File: config.mk
export PLATFORM = ihp-sg13g2
export DESIGN_NAME = fetch_pc_gen
export DESIGN_NICKNAME = d
export VERILOG_FILES = /design/src/rtl/fetch_pc_gen.sv
export SDC_FILE = /design/constraint.sdc
export NUM_CORES = 1
export LEC_CHECK = 0
export ABC_CLOCK_PERIOD_IN_PS = 2540
export BUFFER_PORTS_ARGS = -buffer_cell sg13g2_buf_4
export CELL_PAD_IN_SITES_DETAIL_PLACEMENT = 0
export CELL_PAD_IN_SITES_GLOBAL_PLACEMENT = 1
export CORE_ASPECT_RATIO = 1.1
export CORE_MARGIN = 22
export CORE_UTILIZATION = 36
export DETAILED_ROUTE_END_ITERATION = 7
export PLACE_DENSITY = 0.82
export RECOVER_POWER = 25
export SYNTH_ARGS = -nofsm -noshare
export SYNTH_HDL_FRONTEND = slang
export SYNTH_SLANG_ARGS = --single-unit
File: constraint.sdc
create_clock -name clk_i -period 2.54 [get_ports clk_i]
set_input_delay 0.127 -clock clk_i [delete_from_list [all_inputs] [get_ports clk_i]]
set_output_delay 0.127 -clock clk_i [all_outputs]
set_load 0.05 [all_outputs]
File: src/rtl/fetch_pc_gen.sv
// Fetch PC generator: PC register, JAL/branch next-PC prediction and a 2-bit BHT.
// The BHT is built only when BHT_PREDICT_EN is defined; otherwise branches predict not-taken.
`ifndef PC_WIDTH
`define PC_WIDTH 32
`endif
`ifndef INSTR_WIDTH
`define INSTR_WIDTH 32
`endif

module fetch_pc_gen #(
   parameter logic [`PC_WIDTH-1:0] RESET_PC    = 32'h0000_0000,
   parameter int unsigned          BHT_ENTRIES = 16
) (
   input  logic                      clk_i,
   input  logic                      rst_n,
   input  logic                      F_stall_i,
   input  logic                      E_redirect_i,
   input  logic [`PC_WIDTH-1:0]      E_redirect_PC_i,
   input  logic                      E_train_vaild_i,
   input  logic [`PC_WIDTH-1:0]      E_train_PC_i,
   input  logic                      E_train_taken_i,
   output logic [`PC_WIDTH-1:0]      imem_addr_o,
   input  logic [`INSTR_WIDTH-1:0]   imem_instr_i,
   output logic [`INSTR_WIDTH-1:0]   instr_o,
   output logic [`PC_WIDTH-1:0]      F_PC_o,
   output logic [`PC_WIDTH-1:0]      F_nPC_o,
   output logic                      F_commit_o,
   output logic                      F_train_predict_o,
   output logic                      F_train_vaild_o
);

   localparam int unsigned PC_W  = `PC_WIDTH;
   localparam int unsigned IDX_W = $clog2(BHT_ENTRIES);
   localparam logic [6:0]  OP_BRANCH = 7'b1100011;
   localparam logic [6:0]  OP_JAL    = 7'b1101111;

   logic [PC_W-1:0] pc_q, pc_d;
   logic [PC_W-1:0] imm_b, imm_j, npc;
   logic            is_branch, is_jal, bht_taken;

   // Zero-latency fetch: the instruction memory is addressed straight from the PC register.
   assign imem_addr_o = pc_q;
   assign F_PC_o      = pc_q;
   assign instr_o     = imem_instr_i;

   assign is_branch = (imem_instr_i[6:0] == OP_BRANCH);
   assign is_jal    = (imem_instr_i[6:0] == OP_JAL);

   assign imm_b = {{(PC_W-12){imem_instr_i[31]}}, imem_instr_i[7], imem_instr_i[30:25],
                   imem_instr_i[11:8], 1'b0};
   assign imm_j = {{(PC_W-20){imem_instr_i[31]}}, imem_instr_i[19:12], imem_instr_i[20],
                   imem_instr_i[30:21], 1'b0};

   always_comb begin : next_pc
      npc = pc_q + PC_W'(4);
      if (is_jal) begin
         npc = pc_q + imm_j;
      end else if (is_branch && bht_taken) begin
         npc = pc_q + imm_b;
      end
   end

   // Redirect wins over stall.
   always_comb begin : pc_sel
      pc_d = npc;
      if (E_redirect_i) begin
         pc_d = E_redirect_PC_i;
      end else if (F_stall_i) begin
         pc_d = pc_q;
      end
   end

   always_ff @(posedge clk_i or negedge rst_n) begin : pc_reg
      if (!rst_n) begin
         pc_q <= RESET_PC;
      end else begin
         pc_q <= pc_d;
      end
   end

   assign F_nPC_o           = npc;
   assign F_commit_o        = rst_n && !E_redirect_i;
   assign F_train_vaild_o   = is_branch;
   assign F_train_predict_o = is_branch && bht_taken;

`ifdef BHT_PREDICT_EN
   logic [1:0]       bht_q [BHT_ENTRIES];
   logic [1:0]       bht_d [BHT_ENTRIES];
   logic [IDX_W-1:0] lookup_idx, train_idx;
   logic             unused_train;

   assign lookup_idx   = pc_q[IDX_W+1:2];
   assign train_idx    = E_train_PC_i[IDX_W+1:2];
   assign unused_train = ^{E_train_PC_i[PC_W-1:IDX_W+2], E_train_PC_i[1:0]};

   // Lookup reads the registered counters, so a same-cycle train is not bypassed.
   assign bht_taken = bht_q[lookup_idx][1];

   always_comb begin : bht_update
      bht_d = bht_q;
      if (E_train_vaild_i) begin
         if (E_train_taken_i) begin
            if (bht_q[train_idx] != 2'b11) begin
               bht_d[train_idx] = bht_q[train_idx] + 2'b01;
            end
         end else if (bht_q[train_idx] != 2'b00) begin
            bht_d[train_idx] = bht_q[train_idx] - 2'b01;
         end
      end
   end

   always_ff @(posedge clk_i or negedge rst_n) begin : bht_reg
      if (!rst_n) begin
         for (int i = 0; i < int'(BHT_ENTRIES); i++) begin
            bht_q[i] <= 2'b01;
         end
      end else begin
         bht_q <= bht_d;
      end
   end
`else
   logic unused_train;

   assign bht_taken    = 1'b0;
   assign unused_train = ^{E_train_vaild_i, E_train_PC_i, E_train_taken_i};
`endif

endmodule

Word level (Yosys, flattened, before mapping)

Cells that the tools add are included.

Eq/ne operators: 3
Multiplexer cells: 3
Reductions and logical operators: 2
$add $sub $neg: 2

Operator list:

| kind                                           | number |
|---|---|
| 2-to-1 mux 32 bit                              | 3 |
| adder 32 x 3 -> 32 bit (second input constant) | 1 |
| adder 32 bit                                   | 1 |
| == test 7 bit (second input constant)          | 2 |
| != test 2 x 1 -> 1 bit (second input constant) | 1 |
| logical AND 1 bit                              | 1 |
| zero test 1 bit                                | 1 |

Input port bits: 102
Word-level logic and storage cells: 11
Output and inout port bits: 131
Bits in registers: 32

Logic depth before layout (Yosys ltp)

Gate-level depths: netlist of the first run.

Depth after elaboration: 4
Mapped depth: 14
Mapped depth without buffers: 10

Worst setup path after synthesis of the first run

No wires, ideal clock.

Kind: flip-flop to output port
Start: register pc_q[1], in the netlist F_PC_o[1]
End: output port F_nPC_o[24]
Path buffers: 2
Slack: 0.299 ns
Data required time: 2.413 ns
Arrival: 2.114 ns
Stages on the path, launching flop included: 13
Cells stage by stage: dfrbpq_1 a21o_1 buf_4 a221oi_1 or4_1 nand4_1 buf_4 a221oi_1 or3_2 o21ai_1 nand3_1 nor2b_1 xnor2_1

Word-level cells in the longest chain between the ends: 2
Elaborated cells between the ends (all ways): 3
Classes of those cells: add/sub (2); mux (1)

Ends and longest elaborated chain:

| element                                                | line   | RTL |
|---|---|---|
| start: declaration                                     | 37     | `logic [PC_W-1:0] pc_q, pc_d;` |
| start signal: assignment                               | 77     | `pc_q <= pc_d;` |
| adder 32 x 3 -> 32 bit or adder 32 bit (tied branches) | 55, 57 |  |
| 2-to-1 mux 32 bit *                                    | 56     | `if (is_jal) begin` |
| end: declaration                                       | 26     | `` output logic [`PC_WIDTH-1:0] F_nPC_o, `` |

Every way passes the cells marked *; elsewhere a longest branch is shown, timed or not.

Final worst setup path of the first run

Start: register pc_q[1], in the netlist F_PC_o[1]
End: output port F_nPC_o[25]

Same word-level chain as after synthesis.

==> results of run 1 <==
-- layout make-up --
| type | count | area share (%) |
|---|---|---|
| clock buffer | 9 | 2.15 |
| tie | 1 | 0.0735 |
| inverter | 39 | 2.17 |
| multi-input combinational | 464 | 49.8 |
| sequential | 32 | 15.9 |
| timing repair buffer | 245 | 29.9 |
-- metal layers --
metal / global-route usage, % / wire [µm] / part of all wire, %
Metal4: 0.0246 / 504 / 2.2
Metal5: 0 / 0 / 0
Metal3: 11.9 / 9570 / 42
Metal2: 21.1 / 12500 / 55
-- where the power goes --
group | total [mW] | internal [mW] | switching, mW
registers | 0.797 | 0.739 | 0.0576
logic | 1.10 | 0.416 | 0.680
clock network | 0.418 | 0.260 | 0.158
-- what timing repair did --
action / CTS / global route
resized for setup: 0 / 7
setup endpoints to repair: 1 / 11
setup buffers: 0 / 7
hold endpoints to repair: 0 / 0
pin swaps: 1 / 7
-- Yosys cell counts (all sizes together) --
| library cell | instances | area share [%] |
|---|---|---|
| nand3b | 10 | 1.6 |
| and2 | 12 | 1.4 |
| or4 | 3 | 0.55 |
| nand3 | 30 | 3.4 |
| xnor2 | 42 | 7.7 |
| or2 | 8 | 0.99 |
| dlygate4sd2 | 1 | 0.18 |
| xor2 | 14 | 2.6 |
| or3 | 3 | 0.50 |
| a221oi | 19 | 3.5 |
| nand2 | 62 | 5.7 |
| and3 | 9 | 1.4 |
| dfrbpq | 32 | 20 |
| inv | 39 | 2.7 |
| a21o | 12 | 1.9 |
| a22oi | 20 | 2.7 |
| buf | 124 | 15 |
| o21ai | 29 | 3.3 |
| tielo | 1 | 0.092 |
| and4 | 3 | 0.55 |
| nor4 | 9 | 1.2 |
| mux2 | 27 | 6.2 |
| nand4 | 14 | 1.9 |
| nor2b | 11 | 1.3 |
| nand2b | 14 | 1.7 |
| nor3 | 25 | 3.0 |
| a21oi | 29 | 3.5 |
| nor2 | 59 | 5.4 |
-- cell usage in the layout (no fill, tap or decap), types with 10 or more instances in the layout --
cell / Yosys / routed
a21o_1: 12 / 11
nand2b_1: 13 / 13
nor2_1: 59 / 59
xnor2_1: 42 / 42
dfrbpq_1: 32 / 31
a221oi_1: 19 / 19
nand2_1: 62 / 62
a22oi_1: 20 / 20
inv_1: 38 / 38
nand3b_1: 10 / 10
o21ai_1: 29 / 29
buf_4: 7 / 159
a21oi_1: 27 / 27
buf_1: 93 / 82
nor2b_1: 11 / 11
nand3_1: 30 / 30
nor3_1: 24 / 24
and2_1: 11 / 11
nand4_1: 14 / 14
xor2_1: 14 / 14
mux2_1: 26 / 26
buf_8: 14 / 10
-- final timing paths --
check / from / endpoint / slack, ps / cells past startpoint
max: F_PC_o[1]$_DFFE_PN0P_ / F_nPC_o[25] / 170 / 14
min: E_redirect_PC_i[3] / F_PC_o[3]$_DFFE_PN0P_ / 120 / 3
max reg2reg: F_PC_o[1]$_DFFE_PN0P_ / F_PC_o[23]$_DFFE_PN0P_ / 360 / 11
min reg2reg: F_PC_o[0]$_DFFE_PN0P_ / F_PC_o[0]$_DFFE_PN0P_ / 360 / 1
max in group asynchronous: rst_n / F_PC_o[14]$_DFFE_PN0P_ / 1670 / 3
min in group asynchronous: rst_n / F_PC_o[5]$_DFFE_PN0P_ / 250 / 1
-- worst reg2reg max path, stage delays in order (launching register included) --
cell,delay [ps]
dfrbpq_2,220
a21o_2,180
a221oi_1,240
or4_1,150
nand4_1,180
a221oi_1,230
or3_2,170
buf_4,120
mux2_2,190
a21oi_2,100
mux2_1,180
a221oi_1,80
-- metrics by stage --
| stage | hold WS [ps] | worst slack (ps) |
|---|---|---|
| detailed placement | 254 | 200 |
| CTS | 107 | 2.47 |
| global route | 106 | 0.113 |
| finish | 121 | 168 |
| global placement | 254 | 260 |
| floorplan | 224 | 299 |
-- logic make-up (layout without fill, tap and decap cells) --
kind of cell    count (synthesis)  in the layout  share of synthesized area, %
buf+inv                       164            293                          18.0
other cells                     1              1                        0.0917
xor+xnor                       56             56                          10.3
compound gates                109            109                          14.9
flops                          32             32                          19.8
simple gates                  272            272                          30.6
mux                            27             27                          6.21
==> impl_metrics.py, run 1 <==
metrics = {
    "logic_synthesis": {
        "netlist_instances": 661,
        "seq_area_frac_synth_pct": 19.8,
        "synth.avg_cell_area_um2": 12.0,
        "synth_area_mm2": 0.00791,
        "synth-warning-count": 1,
        "ys_types": 39,
        "syn_nets": 763,
        "ys_ff_latch": 32,
    },
    "critical_path": {
        "worst-endpoint-required_ps": 2410,
        "crit_family": "compound AO/OA/AOI/OAI gates",
        "max_stage_delay_ps": 240,
        "crit_buf_inv": 5,
        "path_cells": "a21o_2, a221oi_1, or4_1, nand4_1, a221oi_1, or3_2, buf_1, buf_1, buf_1, buf_1, nand2_1, a21o_1, and4_1, buf_4",
        "cp_slowest_cell": "a221oi_1",
        "critical_path_class": "register to output pin",
        "arrival_ps": 2250,
        "crit_path_frequent_cell": "buf_1",
        "crit_fanout": 7,
        "cp-end-kind": "output pin",
        "cp-start-kind": "register",
    },
    "power_and_ir_drop": {
        "power_density_mw_per_mm2": 234,
        "vdd.ir_drop.worst_uv": 5700,
        "power_mw": 2.31,
        "leakage_nw": 776,
    },
    "die": {
        "num_rows": 40,
        "die-area_mm2": 0.0370,
        "die_x_um": 185,
        "tap_cells": 0,
        "ios": 233,
        "fp.dieH_um": 199,
        "core_mm2": 0.0213,
        "floorplan.initialDensity_pct": 37.1,
    },
    "place": {
        "dp_cells": 774,
        "dp_hpwl_um": 19100,
        "place.gp.congestion": 0.585,
        "port_buffers": 187,
        "place_area_mm2": 0.00979,
    },
    "layout": {
        "drive_gt1_share_pct": 23.4,
        "multi_input_area_mm2": 0.00491,
        "syn_to_final_growth_pct": 24.7,
        "fin_cells": 790,
        "fin_nets": 894,
        "seq_area_mm2": 0.00157,
        "nFillCells": 1340,
        "n_antenna_cell": 0,
        "final_area_mm2": 0.00987,
        "utilization_pct": 46.3,
        "largest_reg_flops": 32,
    },
    "timing": {
        "fin_setup_tns_ps": 0,
        "rsz0062_at_grt": "no",
        "slew_headroom_pct": 84.9,
        "worstMarginPinSlew_ps": 379,
        "period_share_pct": 93.4,
        "fin_crit_ps": 2370,
        "hold_viol": 0,
        "drv_fanout": 0,
        "clock-skew-final_ps": 4.07,
        "report.final.slew_viol_count": 0,
        "setup_viol": 0,
        "clock.fmax_ghz": 0.422,
    },
    "drt": {
        "vias": 4796,
        "wirelength_um": 22500,
        "drt_iter0_markers": 302,
        "dr.pass1.iters": 4,
        "antenna_left": 0,
        "wl_per_cell_um": 28.5,
        "remaining_drc_errors": 0,
        "routed_via_density": 6.07,
    },
    "clocking": {
        "cts_tree": "done",
        "clock-sinks": 32,
        "cts_hold_buffers": 0,
        "clk_path_buf_depth": 2,
        "clk_latency_ps": 170,
        "cts_made_buffers": 9,
        "cts-root-buf": "buf_8",
        "ctsHtreeMaxLevel": 3,
        "cts.reportedPaths.clkPinSlew_ps": 30,
    },
    "global_routing": {
        "grt_max_degree": 9,
        "grt_pass1_vias": 4648,
        "overflow": 0,
        "grt_pass1_wl_um": 33400,
        "grt_use_total_pct": 7.98,
        "antenna_found_initial": 0,
    },
    "hold_path": {
        "hold_class": "input port to register",
    },
    "run": {
        "maxCapViolations": 0,
    },
    "outcome": {
        "status": "completed",
    },
}
Power figures use the tool's default switching activity.
==> run 2, diff against run 1 <==
--- a/config.mk
+++ b/config.mk
@@ -5,7 +5,7 @@
 export SDC_FILE = /design/constraint.sdc
 export NUM_CORES = 1
 export LEC_CHECK = 0
-export ABC_CLOCK_PERIOD_IN_PS = 2540
+export ABC_CLOCK_PERIOD_IN_PS = 2600
 export BUFFER_PORTS_ARGS = -buffer_cell sg13g2_buf_4
 export CELL_PAD_IN_SITES_DETAIL_PLACEMENT = 0
 export CELL_PAD_IN_SITES_GLOBAL_PLACEMENT = 1
==> constraint.sdc (replaced) <==
create_clock -name clk_i -period 2.6 [get_ports clk_i]
set_input_delay 0.26 -clock clk_i [delete_from_list [all_inputs] [get_ports clk_i]]
set_output_delay 0.26 -clock clk_i [all_outputs]
set_load 0.05 [all_outputs]
==> run 2 against run 1 <==
Core utilization grew 0.085 points; non-clock buffer count grew 3; first-iteration DRC count shrank 15%; global-route usage grew 0.16 points; register-to-register slack gained 100 ps; critical endpoint is now F_nPC_o[17]; largest cell class unchanged; largest power group unchanged; highest routed layer unchanged.
==> impl_metrics.py, run 2 (synthesis gave the netlist of run 1 again) <==
metrics = {
    "drt": {
        "wl_per_cell_um": 28.6,
        "remaining_drc_errors": 0,
        "vias": 4752,
        "dr.pass1.iters": 5,
        "drt_iter0_markers": 257,
        "metal4_length_um": 522,
        "routed_via_density": 5.99,
        "wl_metal2_um": 12700,
        "wirelength_um": 22700,
        "antenna_left": 0,
        "wl_metal3_um": 9490,
    },
    "hold_path": {
        "hold_path_depth": 3,
        "hold_class": "input port to register",
        "hold-path-endpoint": "F_PC_o[7]$_DFFE_PN0P_",
        "hp-start": "E_redirect_PC_i[7]",
    },
    "timing": {
        "period_share_pct": 93.6,
        "worstMarginPinSlew_ps": 364,
        "clock.fmax_ghz": 0.411,
        "rsz0062_at_grt": "no",
        "report.final.slew_viol_count": 0,
        "fin_crit_ps": 2430,
        "hold_viol": 0,
        "drv_fanout": 0,
        "setup_viol": 0,
        "clock-skew-final_ps": 3.73,
        "fin_setup_tns_ps": 0,
        "slew_headroom_pct": 85.5,
    },
    "power_and_ir_drop": {
        "leakage_nw": 776,
        "vdd.ir_drop.worst_uv": 4610,
        "power_density_mw_per_mm2": 229,
    },
    "critical_path": {
        "cp_slowest_cell": "nand3_1",
        "reg2reg_slack_ps": 460,
        "crit_family": "simple AND/OR/NAND/NOR gates",
        "crit_fanout": 5,
        "cp-end-kind": "output pin",
        "worstReg2RegStart": "F_PC_o[6]$_DFFE_PN0P_",
        "worst-endpoint-required_ps": 2340,
        "max_stage_delay_ps": 260,
        "arrival_ps": 2170,
        "path_cells": "nor2_1, o21ai_1, buf_1, a221oi_1, a221oi_1, nand3_1, nand4_1, nand3_1, mux2_1, nor2_1, xnor2_1, buf_4",
        "r2r_end": "F_PC_o[31]$_DFFE_PN0P_",
        "r2r_cells": 12,
        "crit_buf_inv": 2,
        "critical_path_class": "register to output pin",
        "cp-start-kind": "register",
    },
    "clocking": {
        "clk_path_buf_depth": 2,
        "cts.reportedPaths.clkPinSlew_ps": 30,
        "cts_tree": "done",
        "cts-root-buf": "buf_8",
        "cts_made_buffers": 9,
        "cts_hold_buffers": 0,
        "ctsHtreeMaxLevel": 3,
        "clk_latency_ps": 170,
        "clock-sinks": 32,
    },
    "die": {
        "num_rows": 40,
        "ios": 233,
        "floorplan.initialDensity_pct": 37.1,
        "core_mm2": 0.0213,
        "fp.dieH_um": 199,
        "tap_cells": 0,
        "die_x_um": 185,
        "die-area_mm2": 0.0370,
    },
    "layout": {
        "fin_nets": 897,
        "layout_commonest_cell": "buf_4",
        "largest_reg_flops": 32,
        "syn_to_final_growth_pct": 25.0,
        "drive_gt1_share_pct": 23.3,
        "fin_cells": 793,
        "final_cell_mix": "161 x buf_4, 85 x buf_1, 62 x nand2_1",
        "n_antenna_cell": 0,
    },
    "global_routing": {
        "grt_max_degree": 9,
        "grt_pass1_vias": 4656,
        "overflow": 0,
        "grt_pass1_wl_um": 34100,
        "grt_use_total_pct": 8.14,
        "antenna_found_initial": 0,
    },
    "place": {
        "port_buffers": 187,
        "dp_cells": 777,
        "place.gp.congestion": 0.580,
        "dp_hpwl_um": 19200,
    },
    "outcome": {
        "status": "completed",
    },
    "run": {
        "maxCapViolations": 0,
    },
}
run 2: cell count changes in the layout (fill, tap and decap cells not counted):
cell / delta
buf_1: +3
buf_2: -1
buf_4: +2
buf_8: -1
run 2: worst max path at each step:
stage                             end  slack (ps)  depth (start not counted)                   from
after floorplan           F_nPC_o[24]         230                         12  F_PC_o[1]$_DFFE_PN0P_
final                     F_nPC_o[17]         170                         12  F_PC_o[6]$_DFFE_PN0P_
after detailed placement  F_nPC_o[24]          90                         13       imem_instr_i[21]
after global routing      F_nPC_o[28]           2                         12  F_PC_o[1]$_DFFE_PN0P_
after CTS                 F_nPC_o[25]          50                         12  F_PC_o[1]$_DFFE_PN0P_
after global placement    F_nPC_o[26]         100                         13       imem_instr_i[21]
run 2: per-stage QoR:
| step | area (µm²) | hold WS [ps] | power, mW | util [%] | setup slack, ps |
|---|---|---|---|---|---|
| floorplan | 7910 | 357 | 1.54 | - | 226 |
| global placement | 9810 | 352 | 1.85 | 46.0 | 101 |
| detailed placement | 9810 | 354 | 1.86 | 46.0 | 85.2 |
| CTS | 10000 | 235 | 2.29 | 47.1 | 54.0 |
| global route | 9890 | 234 | 2.38 | 46.3 | 1.77 |
| finish | 9890 | 252 | 2.26 | 46.3 | 166 |
run 2: worst min-delay path, cell delays in order:
cell	delay (ps)
buf_4	60
nand2_1	40
o21ai_1	40
run 2: repair_timing:
item                                    in CTS  in global routing
setup buffers                                4                  4
endpoints found under the setup margin       5                 14
pin swaps                                    4                  6
gates resized for setup                      0                  3
gates cloned                                 0                  0
hold endpoints to repair                     0                  0
run 2: final cells by class:
cell class	count	area, µm²
Sequential cell	32	1570
Inverter	39	214
Timing Repair Buffer	248	2970
Fill cell	1351	11400
Multi-Input combinational cell	464	4910
Tie cell	1	7.26
Clock buffer	9	212
run 2: metal layers:
layer   vias up  global-route usage (%)  part of all wire [%]
Metal5        -                       0                     0
Metal4        0                  0.0246                   2.3
Metal3      126                    11.9                    42
Metal2     2161                    21.8                    56
Metal1     2465                       -                     -
run 2: power breakdown:
| part | internal (mW) | switching (mW) |
|---|---|---|
| Combinational | 0.406 | 0.666 |
| Sequential | 0.722 | 0.0546 |
| Clock | 0.254 | 0.161 |
